`config.mk`:
```
export PLATFORM = asap7
export DESIGN_NAME = mix_bus_accum
export DESIGN_NICKNAME = d
export VERILOG_FILES = /design/src/rtl/mix_pkg.sv /design/src/rtl/sat_trunc.sv /design/src/rtl/mix_bus_accum.sv
export SDC_FILE = /design/constraint.sdc
export NUM_CORES = 1
export LEC_CHECK = 0
export BUFFER_PORTS_ARGS = -buffer_cell BUFx3_ASAP7_75t_R
export CORE_MARGIN = 1
export CORE_UTILIZATION = 62
export CORNER = TC
export DETAILED_ROUTE_END_ITERATION = 10
export GPL_TIMING_DRIVEN = 0
export PLACE_DENSITY = 0.88
export SLEW_MARGIN = 10
export SYNTH_ARGS = -nofsm -noshare
export SYNTH_HDL_FRONTEND = slang
export SYNTH_HIERARCHICAL = 1
export SYNTH_MINIMUM_KEEP_SIZE = 0
export SYNTH_SLANG_ARGS = --single-unit
```
`constraint.sdc`:
```
# times in ps, capacitances in fF
create_clock -name clk_i -period 1450 [get_ports clk_i]
set_input_delay 145 -clock clk_i [delete_from_list [all_inputs] [get_ports clk_i]]
set_output_delay 145 -clock clk_i [all_outputs]
set_load 1 [all_outputs]
```
`src/rtl/mix_pkg.sv`:
```
// -----------------------------------------------------------------------------
// mix_pkg
// Shared constants and helpers for the output mixing accumulator.
//   MAX_BUS    : largest supported number of accumulation buses
//   SEL_W_MAX  : bus-select width needed for MAX_BUS buses
//   sat_limit  : signed saturation limit (most positive or most negative)
//                of a given width, returned sign-extended to 64 bits
// -----------------------------------------------------------------------------
package mix_pkg;

    localparam int MAX_BUS   = 8;
    localparam int SEL_W_MAX = $clog2(MAX_BUS);

    // neg=0 gives 2^(width-1)-1, neg=1 gives -2^(width-1)
    function automatic logic signed [63:0] sat_limit(input int width, input logic neg);
        logic signed [63:0] one_hot;
        one_hot = 64'sd1 <<< (width - 1);
        if (neg) begin
            return -one_hot;
        end
        return one_hot - 64'sd1;
    endfunction

endpackage

```
`src/rtl/sat_trunc.sv`:
```
// -----------------------------------------------------------------------------
// sat_trunc
// Combinational signed saturator from IN_W bits down to OUT_W bits.
// Ports:
//   in_i   [IN_W-1:0]  signed input value
//   out_o  [OUT_W-1:0] input clamped to the OUT_W signed range
//   clip_o             high when the input was outside the OUT_W range
// When IN_W <= OUT_W the value always fits and is simply sign-extended.
// -----------------------------------------------------------------------------
module sat_trunc
    import mix_pkg::*;
#(
    parameter int IN_W  = 16,
    parameter int OUT_W = 8
) (
    input  logic [IN_W-1:0]  in_i,
    output logic [OUT_W-1:0] out_o,
    output logic             clip_o
);

    generate
        if (IN_W > OUT_W) begin : g_narrow
            localparam logic signed [63:0] HI = sat_limit(OUT_W, 1'b0);
            localparam logic signed [63:0] LO = sat_limit(OUT_W, 1'b1);

            // The value fits exactly when every bit above the OUT_W sign bit
            // is a copy of the input sign bit.
            logic fits;
            assign fits = (in_i[IN_W-1:OUT_W-1] == {(IN_W-OUT_W+1){in_i[IN_W-1]}});

            always_comb begin
                out_o  = in_i[OUT_W-1:0];
                clip_o = 1'b0;
                if (!fits) begin
                    clip_o = 1'b1;
                    out_o  = in_i[IN_W-1] ? LO[OUT_W-1:0] : HI[OUT_W-1:0];
                end
            end
        end else begin : g_wide
            assign out_o  = {{(OUT_W-IN_W){in_i[IN_W-1]}}, in_i};
            assign clip_o = 1'b0;
        end
    endgenerate

endmodule

```
`src/rtl/mix_bus_accum.sv`:
```
// -----------------------------------------------------------------------------
// mix_bus_accum
// Saturating multi-bus mixing accumulator with a valid/ready output register.
// Ports:
//   clk_i, rst_ni          clock, asynchronous active-low reset
//   prod_i [PROD_W]        signed multiplier product
//   accum_en_i             add scaled product to bus bus_sel_i
//   accum_rst_i            clear all buses (beats accum_en_i)
//   bus_sel_i [SEL_W]      target bus; values >= N_BUS are ignored
//   commit_i               load saturated sum of all buses into output
//   out_ready_i            downstream accepts out_data_o
//   bus_q_o                registered buses, bus k at [k*DATA_W +: DATA_W]
//   out_data_o [DATA_W]    signed output sample
//   out_valid_o            out_data_o holds an untransferred sample
//   clip_o [N_BUS+1]       sticky clip flags, bit N_BUS is the mix sum
//   clip_clr_i             clear clip_o and overrun_o
//   overrun_o              sticky: an unsent sample was overwritten
// -----------------------------------------------------------------------------
module mix_bus_accum
    import mix_pkg::*;
#(
    parameter  int N_BUS    = 2,
    parameter  int DATA_W   = 14,
    parameter  int PROD_W   = 40,
    parameter  int PROD_LSB = 8,
    localparam int SEL_W    = (N_BUS > 1) ? $clog2(N_BUS) : 1
) (
    input  logic                    clk_i,
    input  logic                    rst_ni,
    input  logic [PROD_W-1:0]       prod_i,
    input  logic                    accum_en_i,
    input  logic                    accum_rst_i,
    input  logic [SEL_W-1:0]        bus_sel_i,
    input  logic                    commit_i,
    input  logic                    out_ready_i,
    output logic [N_BUS*DATA_W-1:0] bus_q_o,
    output logic [DATA_W-1:0]       out_data_o,
    output logic                    out_valid_o,
    output logic [N_BUS:0]          clip_o,
    input  logic                    clip_clr_i,
    output logic                    overrun_o
);

    localparam int TERM_W = PROD_W - PROD_LSB;
    localparam int MIX_W  = DATA_W + SEL_W;

    logic [DATA_W-1:0] bus_q [N_BUS];
    logic [DATA_W-1:0] term;
    logic              term_clip;
    logic [DATA_W-1:0] sel_bus;
    logic [DATA_W:0]   add_wide;
    logic [DATA_W-1:0] add_sat;
    logic              add_clip;
    logic [MIX_W-1:0]  mix_wide;
    logic [DATA_W-1:0] mix_sat;
    logic              mix_clip;
    logic              sel_valid;
    logic              do_acc;
    logic [N_BUS:0]    clip_set;
    logic              transfer;

    // Bits below PROD_LSB are fractional and intentionally discarded.
    generate
        if (PROD_LSB > 0) begin : g_frac
            logic unused_frac;
            assign unused_frac = ^prod_i[PROD_LSB-1:0];
        end
    endgenerate

    sat_trunc #(.IN_W(TERM_W), .OUT_W(DATA_W)) u_term_sat (
        .in_i   (prod_i[PROD_W-1:PROD_LSB]),
        .out_o  (term),
        .clip_o (term_clip)
    );

    assign sel_valid = ({1'b0, bus_sel_i} < (SEL_W+1)'(N_BUS));
    assign do_acc    = accum_en_i && !accum_rst_i && sel_valid;
    assign transfer  = out_valid_o && out_ready_i;

    // Mux out the selected bus with an explicit compare so that an
    // out-of-range select never indexes past the array.
    always_comb begin
        sel_bus = '0;
        for (int k = 0; k < N_BUS; k++) begin
            if (bus_sel_i == SEL_W'(k)) begin
                sel_bus = bus_q[k];
            end
        end
    end

    assign add_wide = {sel_bus[DATA_W-1], sel_bus} + {term[DATA_W-1], term};

    sat_trunc #(.IN_W(DATA_W+1), .OUT_W(DATA_W)) u_add_sat (
        .in_i   (add_wide),
        .out_o  (add_sat),
        .clip_o (add_clip)
    );

    // Mix uses the registered bus values, so a same-cycle accumulate or
    // clear does not leak into the committed sample.
    always_comb begin
        mix_wide = '0;
        for (int k = 0; k < N_BUS; k++) begin
            mix_wide = mix_wide + {{SEL_W{bus_q[k][DATA_W-1]}}, bus_q[k]};
        end
    end

    sat_trunc #(.IN_W(MIX_W), .OUT_W(DATA_W)) u_mix_sat (
        .in_i   (mix_wide),
        .out_o  (mix_sat),
        .clip_o (mix_clip)
    );

    always_comb begin
        clip_set = '0;
        for (int k = 0; k < N_BUS; k++) begin
            if (do_acc && (bus_sel_i == SEL_W'(k))) begin
                clip_set[k] = term_clip || add_clip;
            end
        end
        clip_set[N_BUS] = commit_i && mix_clip;
    end

    generate
        for (genvar k = 0; k < N_BUS; k++) begin : g_pack
            assign bus_q_o[k*DATA_W +: DATA_W] = bus_q[k];
        end
    endgenerate

    // Bus registers: clear has priority over accumulate.
    always_ff @(posedge clk_i or negedge rst_ni) begin
        if (!rst_ni) begin
            for (int k = 0; k < N_BUS; k++) begin
                bus_q[k] <= '0;
            end
        end else if (accum_rst_i) begin
            for (int k = 0; k < N_BUS; k++) begin
                bus_q[k] <= '0;
            end
        end else if (do_acc) begin
            for (int k = 0; k < N_BUS; k++) begin
                if (bus_sel_i == SEL_W'(k)) begin
                    bus_q[k] <= add_sat;
                end
            end
        end
    end

    // Output sample register and handshake. A commit always loads; the
    // old sample is lost (overrun) only if it could not transfer this cycle.
    always_ff @(posedge clk_i or negedge rst_ni) begin
        if (!rst_ni) begin
            out_data_o  <= '0;
            out_valid_o <= 1'b0;
        end else if (commit_i) begin
            out_data_o  <= mix_sat;
            out_valid_o <= 1'b1;
        end else if (transfer) begin
            out_valid_o <= 1'b0;
        end
    end

    // Sticky flags: a set event in the same cycle as a clear wins.
    always_ff @(posedge clk_i or negedge rst_ni) begin
        if (!rst_ni) begin
            clip_o    <= '0;
            overrun_o <= 1'b0;
        end else begin
            clip_o    <= (clip_clr_i ? '0 : clip_o) | clip_set;
            overrun_o <= (clip_clr_i ? 1'b0 : overrun_o)
                         | (commit_i && out_valid_o && !out_ready_i);
        end
    end

endmodule

```
==> results.yml, run 1 <==
timing:
  fmax_mhz: 1430
  finalHoldViolCount: 0
  relSlewSlack: 0.563
  min_period_ps: 701
  fin_setup_tns_ps: 0
  rsz0062_at_grt: "false"
  fin_skew_ps: 5.25
  finalMaxSlewViolations: 0
  fin_ws_ps: 749
  fin_crit_sh: 0.484
  finalSetupViolCount: 0
  worstMarginPinSlew_ps: 140
layout:
  nets: 705
  seqCellArea_um2: 17.8
  layout_common_cells: "94 x BUFx3, 70 x INVx1, 52 x MAJx2, 49 x OA21x2"
  fillers: 529
  final_cells: 729
  layout_commonest_cell: "BUFx3"
  area_growth_pct: 18.0
  final_layout_size_suffix_gt1_frac: 0.510
  antenna_cells: 0
  multi_input_area_um2: 41.8
global_routing:
  grt_pass1_vias: 4773
  grt_usage: 0.0989
  overflow: 0
  grt_pass1_wl_mm: 2.04
  grt_start_max_net_pins: 48
critical_path:
  cp_top_family: "compound AO/OA/AOI/OAI gates"
  path_buf_inv: 3
  cp_slowest_cell: "FAx1"
  reg2reg_depth: 11
  worstSetupEndpointType: "register"
  path_cells: "BUFx3 > OR4x1 > OR5x1 > AO22x2 > BUFx6f > AO21x2 > OA211x2 > MAJx2 > AO221x1 > AO31x2 > AO21x1 > AOI21x1 > FAx1 > BUFx2 > MAJx2 > OA21x2"
  crit_path_max_incr_delay_ps: 100
  crit_fanout: 10
  critical_path_arrival_ps: 754
  cpMostUsedCell: "MAJx2"
  crit_cells: 16
  worstPathRequired_ps: 1503
  worstSetupPathType: "input pin to register"
  startpoint_type: "input pin"
detailed_routing:
  wl_per_cell_um: 1.67
  ant_nets: 0
  drc: 0
  drtIter0Drc: 77
  vias: 4834
  firstDrtPassIters: 4
  drt-total-wl_mm: 1.22
  vias_per_cell: 6.63
flow_run:
  maxCapViolCount: 0
cts:
  clkTransAtPathRegs_ps: 40
  cts_setup_buffers: 0
  clock-sinks: 47
  cts-root-buf: "BUFx2"
  htreeDepth: 2
  cts_max_path_buffers: 2
  clk_latency_ps: 57
  cts_resized: 0
  cts_tree: "built"
  numCtsBuffers: 5
  holdBufCountCts: 0
place:
  gp_congestion: 0.530
  portBuffers: 85
  place_inst: 722
  dp_hpwl_mm: 1.08
  pre_cts_ws_ps: 686
synth:
  synthFlopType: "DFFASRHQNx1"
  synth-seq-cells: 47
  synth.top_cell.area_share: 0.264
  mappedNetlistArea_um2: 67.6
  ys_seq_area_frac: 0.264
  synth_cell_types: 42
  synth_area_per_cell_um2: 0.131
  async_flop_share: 1.00
  synth_area_leaders: "DFFASRHQNx1 26%, MAJx2 10%, OA21x2 7.4%, XOR2x2 5.2%, OAI21x1 5.2%"
  yosys_warnings: 35
  synthCells: 515
  synth_area_leader_cell: "DFFASRHQNx1"
power_and_ir_drop:
  intPower_mw: 0.0884
  p_leak_nw: 61.0
  p_sw_mw: 0.0546
  power_frac_seq: 0.287
  peakVddDrop_v: 0.00134
  pwr_density_cell_mw_per_mm2: 1790
  combPwrFrac: 0.601
  swShare: 0.382
  power_frac_clock: 0.111
hold_path:
  holdPathStages: 1
  holdCritPathClass: "register to register"
outcome:
  status: "complete, no violations"
floorplan:
  die-area_um2: 155
  die_width_um: 12.4
  die_h_um: 12.4
  io_pins: 95
  rows: 38
  coreArea_um2: 106
  initial_core_util: 0.636
-- power by group through the flow --
stage / Combinational [mW] / Sequential (mW) / Clock, mW
after CTS: 0.0863 / 0.0412 / 0.0160
after global routing: 0.0899 / 0.0416 / 0.0168
after floorplan: 0.0690 / 0.0416 / 0
after detailed placement: 0.0861 / 0.0422 / 0
after global placement: 0.0849 / 0.0420 / 0
final: 0.0861 / 0.0411 / 0.0159
-- worst reg2reg max path, stage delays in order (launching register included) --
cell and delay, ps:
DFFASRHQNx1 91, INVx1 27, OA211x2 37, MAJx2 32, AO221x1 39, AO31x2 25
AO21x1 31, AOI21x1 19, FAx1 100, BUFx2 55, MAJx2 35, OA21x2 24
-- flip-flops by register name (all words and copies together) (netlist names) --
signal / count
bus_q_o: 28
clip_o: 3
out_data_o: 14
out_valid_o: 1
overrun_o: 1
-- synthesized netlist by cell type (6+ instances only) --
| master | count |
|---|---|
| INVx1 | 70 |
| MAJx2 | 52 |
| OA21x2 | 49 |
| DFFASRHQNx1 | 47 |
| OAI21x1 | 30 |
| AO21x1 | 29 |
| BUFx2 | 28 |
| XOR2x2 | 22 |
| NOR2x1 | 21 |
| NAND2x1 | 19 |
| XNOR2x2 | 19 |
| AOI221x1 | 13 |
| AND2x2 | 10 |
| AO21x2 | 10 |
| OR2x2 | 10 |
| BUFx3 | 9 |
| OA211x2 | 9 |
| OR3x1 | 7 |
| XNOR2x1 | 6 |
-- metal layers --
metal | GRT usage | routed length [µm]
M2 | 0.189 | 387
M6 | 0 | 0
M5 | 0.0226 | 35
M7 | 0 | 0
M3 | 0.234 | 666
M4 | 0.0313 | 125
-- cell families (layout without fill, tap and decap cells) --
family	after synthesis	after routing	share of synthesized area
compound gates	160	160	0.280
flops	47	47	0.264
other cells	1	47	0.000647
xor+xnor	48	48	0.115
buf+inv	121	213	0.117
simple gates	82	82	0.110
fa+ha+maj	56	56	0.113
-- cell type report --
class | instances | area share
multi-input cells | 346 | 0.524
repair buffers | 85 | 0.0932
plain buffers | 45 | 0.0559
tie cells | 47 | 0.0258
well taps | 76 | 0.0278
clock inverters | 2 | 0.00201
flip-flops and latches | 47 | 0.223
inverters | 76 | 0.0435
clock buffers | 5 | 0.00457
-- final timing paths --
kind,from,end,slack (ps)
hold reg to reg,clip_o[1],clip_o[1],54
setup reg to reg,bus_q_o[3],bus_q_o[18],934
hold / removal,clip_o[1],clip_o[1],54
setup / recovery,prod_i[21],bus_q_o[15],749
max in group asynchronous,rst_ni,bus_q_o[17],1312
min in group asynchronous,rst_ni,overrun_o,97
-- stage by stage --
stage | cell area [µm²] | util | hold WS, ps | total power, mW
after floorplan | 69.6 | - | 53.7 | 0.111
after global placement | 79.3 | 0.745 | 56.0 | 0.127
after detailed placement | 79.3 | 0.745 | 56.6 | 0.128
after CTS | 79.8 | 0.750 | 54.1 | 0.143
after global routing | 79.8 | 0.750 | 55.9 | 0.148
final | 79.8 | 0.750 | 54.4 | 0.143
(Power assumes the default switching activity.)
==> run 2: changes to the inputs <==
CORE_UTILIZATION = 52   (was 62)
PLACE_DENSITY = 0.79   (was 0.88)
clock period = 570 ps   (was 1450 ps; I/O delays follow)
==> run 2 against run 1 <==
Sequential share of layout area decreased by 0.12 points; power increased to 2.6 times the previous value; final cell count increased by 0.96%; wire length increased by 0.25%; combinational power increased to 2.5 times the previous value; sequential cell count unchanged; sequential power increased to 2.6 times the previous value; worst setup slack got worse by 730 ps; global-route usage decreased by 1.4 points; first-iteration DRC count decreased by 17%; count of clock-buffer cells in the layout unchanged; largest cell class unchanged; largest power group unchanged; highest routed layer unchanged.
==> results.yml, run 2 (synthesized netlist as in run 1, its figures left out) <==
critical_path:
  worstPathRequired_ps: 611
  crit_fanout: 10
  r2r_start: "bus_q_o[3]"
  worstSetupEndpointType: "register"
  reg2reg_depth: 12
  reg2reg_slack_ps: 99
  startpoint_type: "input pin"
  critical_path_arrival_ps: 592
  worstSetupPathType: "input pin to register"
  r2r_end: "out_data_o[4]"
cts:
  clkTransAtPathRegs_ps: 25
  cts_max_path_buffers: 2
  cts-root-buf: "BUFx4"
  cts_tree: "built"
  clock-sinks: 47
  htreeDepth: 2
  holdBufCountCts: 0
  clk_latency_ps: 58
  numCtsBuffers: 5
layout:
  layout_common_cells: "96 x BUFx3, 70 x INVx1, 52 x MAJx2, 49 x OA21x2"
  layout_commonest_cell: "BUFx3"
  final_cell_area_um2: 80.2
  nets: 706
  area_growth_pct: 18.7
  final_layout_size_suffix_gt1_frac: 0.511
  antenna_cells: 0
  largest_register_ffs: 28
floorplan:
  initial_core_util: 0.539
  die_width_um: 13.4
  io_pins: 95
  die_h_um: 13.4
  coreArea_um2: 126
  rows: 41
  die-area_um2: 180
timing:
  fin_crit_sh: 0.968
  fin_skew_ps: 3.48
  worstMarginPinSlew_ps: 143
  min_period_ps: 551
  finalMaxSlewViolations: 0
  fin_setup_tns_ps: 0
  fmax_mhz: 1810
  finalHoldViolCount: 0
  relSlewSlack: 0.554
  rsz0062_at_grt: "false"
  finalSetupViolCount: 0
power_and_ir_drop:
  swShare: 0.372
  pwr_density_cell_mw_per_mm2: 4640
  intPower_mw: 0.233
  p_sw_mw: 0.138
  power_frac_seq: 0.283
  power_frac_clock: 0.129
  peakVddDrop_v: 0.00138
  p_leak_nw: 61.4
  combPwrFrac: 0.589
hold_path:
  min_to: "clip_o[0]"
  hold_path_startpoint: "clip_clr_i"
  holdPathStages: 2
  holdCritPathClass: "input pin to register"
global_routing:
  grt_start_max_net_pins: 48
  grt_pass1_vias: 4489
  grt_pass1_wl_mm: 2.02
  overflow: 0
  grt_usage: 0.0850
detailed_routing:
  vias_per_cell: 6.38
  m2_length_um: 444
  ant_nets: 0
  drtIter0Drc: 64
  drc: 0
  vias: 4692
  wl_m3_um: 639
  wl_per_cell_um: 1.65
  wl_m4_um: 106
  drt-total-wl_mm: 1.22
  firstDrtPassIters: 2
outcome:
  status: "complete, no violations"
place:
  portBuffers: 85
  gp_congestion: 0.567
  dp_hpwl_mm: 1.06
  post_dp_cell_area_um2: 79.5
flow_run:
  maxCapViolCount: 0
## run 2: cell count changes in the layout (fill, tap and decap cells not counted)
| cell | before | now |
|---|---|---|
| BUFx2 | 33 | 27 |
| BUFx3 | 94 | 96 |
| BUFx4 | 0 | 5 |
## run 2: how the worst max path moves through the flow
stage | from | cells after the start | endpoint | slack, ps
final | prod_i[39] | 17 | bus_q_o[16] | 19
after global routing | prod_i[39] | 17 | bus_q_o[16] | 4
after CTS | prod_i[39] | 17 | bus_q_o[18] | 20
after detailed placement | prod_i[39] | 16 | clip_o[1] | -98
after global placement | prod_i[39] | 16 | clip_o[1] | -96
after floorplan | prod_i[25] | 15 | clip_o[0] | -42
## run 2: critical path, stage by stage
cell and delay (ps):
BUFx3 19, OR4x1 33, OR5x1 63, AO22x2 42, BUFx6f 25, AO21x2 28, OA211x2 36, MAJx2 29
AO221x1 40, AO31x2 24, AO21x1 30, AOI21x1 18, FAx1 38, BUFx3 28, BUFx3 27, MAJx2 29
OA21x2 22
## run 2: area by class of cell
type                            count  area [µm²]
Clock buffer                        5       0.510
Tap cell                           82        2.39
Tie cell                           47        2.06
Inverter                           76        3.47
Fill cell                         701        45.3
Clock inverter                      2       0.160
Timing Repair Buffer               86        7.52
Sequential cell                    47        17.8
Buffer                             45        4.48
Multi-Input combinational cell    346        41.8
## run 2: what timing repair did
action / CTS / global route
resized for setup: 0 / 0
endpoints found under the setup margin: 28 / 0
setup buffers: 1 / 0
## run 2: metal layers
metal	global-route usage	part of all wire	up-vias
M2	0.173	0.36	2504
M5	0.0203	0.022	0
M3	0.191	0.52	217
M6	0	0	0
M4	0.0272	0.087	33
M7	0	0	-
M1	-	-	1938
## run 2: power by group through the flow
stage | combinational [mW] | sequential (mW) | clock, mW
floorplan | 0.176 | 0.106 | 0
global placement | 0.217 | 0.107 | 0
detailed placement | 0.219 | 0.107 | 0
CTS | 0.220 | 0.105 | 0.0486
global route | 0.229 | 0.106 | 0.0515
finish | 0.219 | 0.105 | 0.0478
## run 2: metrics by stage
stage | util | power, mW | std cells | hold WS (ps) | setup slack, ps
after floorplan | - | 0.282 | 561 | 35.8 | -42.3
after global placement | 0.633 | 0.324 | 728 | 56.0 | -96.2
after detailed placement | 0.633 | 0.326 | 728 | 56.8 | -98.5
after CTS | 0.639 | 0.374 | 736 | 5.60 | 19.7
after global routing | 0.639 | 0.387 | 736 | 3.89 | 4.38
final | 0.639 | 0.372 | 736 | 5.85 | 18.5
==> run 3: changes to the inputs <==
CORE_UTILIZATION = 53   (was 52)
PLACE_DENSITY = 0.83   (was 0.79)
SYNTH_HIERARCHICAL = not set   (was 1)
SYNTH_MINIMUM_KEEP_SIZE = not set   (was 0)
==> run 3 against run 2 <==
Maximum frequency decreased by 2.5%; global-route usage increased by 2.4 points; count of clock-buffer cells in the layout increased by 1; wire length increased by 35%; power decreased by 5.0%; die area increased by 2.9%; via count increased by 27%; hold slack improved by 9.1 ps; critical endpoint is now out_data_o[8]; largest power group unchanged.
==> results.yml, run 3 <==
synth:
  yosys_warnings: 1
  synth-seq-cells: 47
  synthCells: 575
  synthFlopType: "DFFASRHQNx1"
  mappedNetlistArea_um2: 71.2
  synth_area_leader_cell: "DFFASRHQNx1"
  synth_area_leaders: "DFFASRHQNx1 25%, AO21x1 9.1%, XNOR2x2 7.7%, OA21x2 6.0%, INVx1 4.7%"
  synth.top_cell.area_share: 0.250
  synth_cell_types: 43
  ys_seq_area_frac: 0.250
  async_flop_share: 1.00
  synthTopCellsByCount: "76 x INVx1, 74 x AO21x1, 47 x DFFASRHQNx1, 42 x OA21x2"
  yosysMostFrequentCell: "INVx1"
  synth_area_per_cell_um2: 0.124
floorplan:
  io_pins: 95
  die_h_um: 13.6
  rows: 42
  coreArea_um2: 131
  die_width_um: 13.6
  initial_core_util: 0.544
  die-area_um2: 185
timing:
  finalHoldViolCount: 0
  min_period_ps: 566
  fmax_mhz: 1770
  rsz0062_at_grt: "true"
  relSlewSlack: 0.538
  fin_skew_ps: 4.36
  hold_ws_ps: 14.9
  finalMaxSlewViolations: 0
  fin_crit_sh: 0.993
  worstMarginPinSlew_ps: 148
  fin_setup_tns_ps: 0
  finalSetupViolCount: 0
layout:
  final_cells: 809
  nets: 775
  final_layout_size_suffix_gt1_frac: 0.474
  multi_input_area_um2: 47.9
  seqCellArea_um2: 17.8
  area_growth_pct: 19.7
  layout_common_cells: "96 x BUFx3, 75 x INVx1, 74 x AO21x1, 47 x DFFASRHQNx1, 47 x TIEHIx1"
  layout_commonest_cell: "BUFx3"
  antenna_cells: 0
  fillers: 701
  largest_register_ffs: 28
detailed_routing:
  m2_length_um: 504
  wl_m4_um: 194
  vias: 5955
  vias_per_cell: 7.36
  drtIter0Drc: 184
  firstDrtPassIters: 4
  drc: 0
  drt-total-wl_mm: 1.64
  ant_nets: 0
  wl_per_cell_um: 2.03
  wl_m3_um: 885
global_routing:
  grt_start_max_net_pins: 48
  overflow: 0
  grt_pass1_vias: 5433
  grt_pass1_wl_mm: 2.58
  grt_usage: 0.109
critical_path:
  critical_path_arrival_ps: 608
  path_buf_inv: 2
  worstSetupEndpointType: "register"
  worstPathRequired_ps: 612
  reg2reg_depth: 16
  path_cells: "OA22x2 > AO21x1 > MAJx2 > INVx2 > FAx1 > MAJx2 > OA221x2 > OR5x1 > AO32x1 > AND3x2 > MAJx2 > MAJx2 > XOR2x2 > BUFx6f > OA211x2 > AO21x1"
  cp_top_family: "compound AO/OA/AOI/OAI gates"
  worstSetupPathType: "register to register"
  r2r_start: "bus_q_o[0]"
  startpoint_type: "register"
  crit_fanout: 8
  r2r_end: "out_data_o[8]"
  cp_slowest_cell: "DFFASRHQNx1"
  reg2reg_slack_ps: 4
  crit_path_max_incr_delay_ps: 68
  cpMostUsedCell: "MAJx2"
power_and_ir_drop:
  p_leak_nw: 67.8
  pwr_density_cell_mw_per_mm2: 4150
  swShare: 0.386
  power_frac_clock: 0.164
  power_frac_seq: 0.271
  peakVddDrop_v: 0.00162
  intPower_mw: 0.217
  combPwrFrac: 0.565
  p_sw_mw: 0.137
cts:
  clk_latency_ps: 60
  clock-sinks: 47
  numCtsBuffers: 5
  cts_tree: "built"
  cts-root-buf: "BUFx4"
  holdBufCountCts: 0
  htreeDepth: 2
  cts_max_path_buffers: 2
  clkTransAtPathRegs_ps: 29
hold_path:
  holdCritPathClass: "input pin to async pin"
flow_run:
  maxCapViolCount: 0
outcome:
  status: "complete, no violations"
place:
  gp_congestion: 0.582
  place_inst: 790
  portBuffers: 85
  dp_hpwl_mm: 1.33
[run 3: how the worst max path moves through the flow]
stage | start | to | slack, ps | cells past startpoint
2_1_floorplan | bus_q_o[15] | out_data_o[1] | 5 | 16
4_1_cts | bus_q_o[14] | out_data_o[8] | 1 | 16
6_report | bus_q_o[0] | out_data_o[8] | 4 | 16
5_1_grt | bus_q_o[14] | out_data_o[8] | -7 | 16
3_5_place_dp | bus_q_o[15] | out_data_o[1] | -29 | 16
3_3_place_gp | bus_q_o[15] | out_data_o[1] | -22 | 16
[run 3: power by group through the flow]
stage                     Clock, mW  Combinational, mW  Sequential, mW
after global routing         0.0609              0.208          0.0964
after global placement            0              0.192          0.0986
final                        0.0580              0.200          0.0957
after CTS                    0.0577              0.199          0.0957
after detailed placement          0              0.195          0.0989
after floorplan                   0              0.152          0.0974
[run 3: repair_timing]
action	in CTS	in global routing
endpoints found under the setup margin	14	13
pin swaps	7	7
setup buffers	6	3
gates resized for setup	9	0
cloned	2	0
[run 3: layout make-up]
class                   count  share of cell area
plain buffers              30              0.0286
clock buffers               6             0.00804
clock inverters             2             0.00222
inverters                  76              0.0392
multi-input cells         422               0.562
flip-flops and latches     47               0.209
well taps                  84              0.0287
tie cells                  47              0.0241
repair buffers             95              0.0982
[run 3: per-stage QoR]
step                      setup WS, ps  total power, mW  instance area (µm²)  utilization
after detailed placement         -29.3            0.294                 83.1        0.634
after floorplan                   4.55            0.250                 73.2            -
after global placement           -21.9            0.290                 83.1        0.634
after CTS                         1.31            0.352                 85.0        0.649
after global routing             -7.20            0.365                 85.2        0.651
final                             4.16            0.354                 85.2        0.651
[run 3: cells by family after synthesis]
family | Yosys count | share of synthesized area
adders and majority gates | 23 | 0.0454
other | 1 | 0.000614
buffers and inverters | 106 | 0.0798
and+or+nand+nor | 146 | 0.192
xor gates and xnor gates | 43 | 0.0970
DFF | 47 | 0.250
AOI/OAI and AO/OA | 209 | 0.335
[run 3: metal layers]
metal,vias up,part of all wire,track usage
M7,-,0,0
M6,0,0,0
M5,0,0.034,0.0234
M4,64,0.12,0.0299
M3,427,0.54,0.253
M2,3191,0.31,0.216
M1,2273,-,-
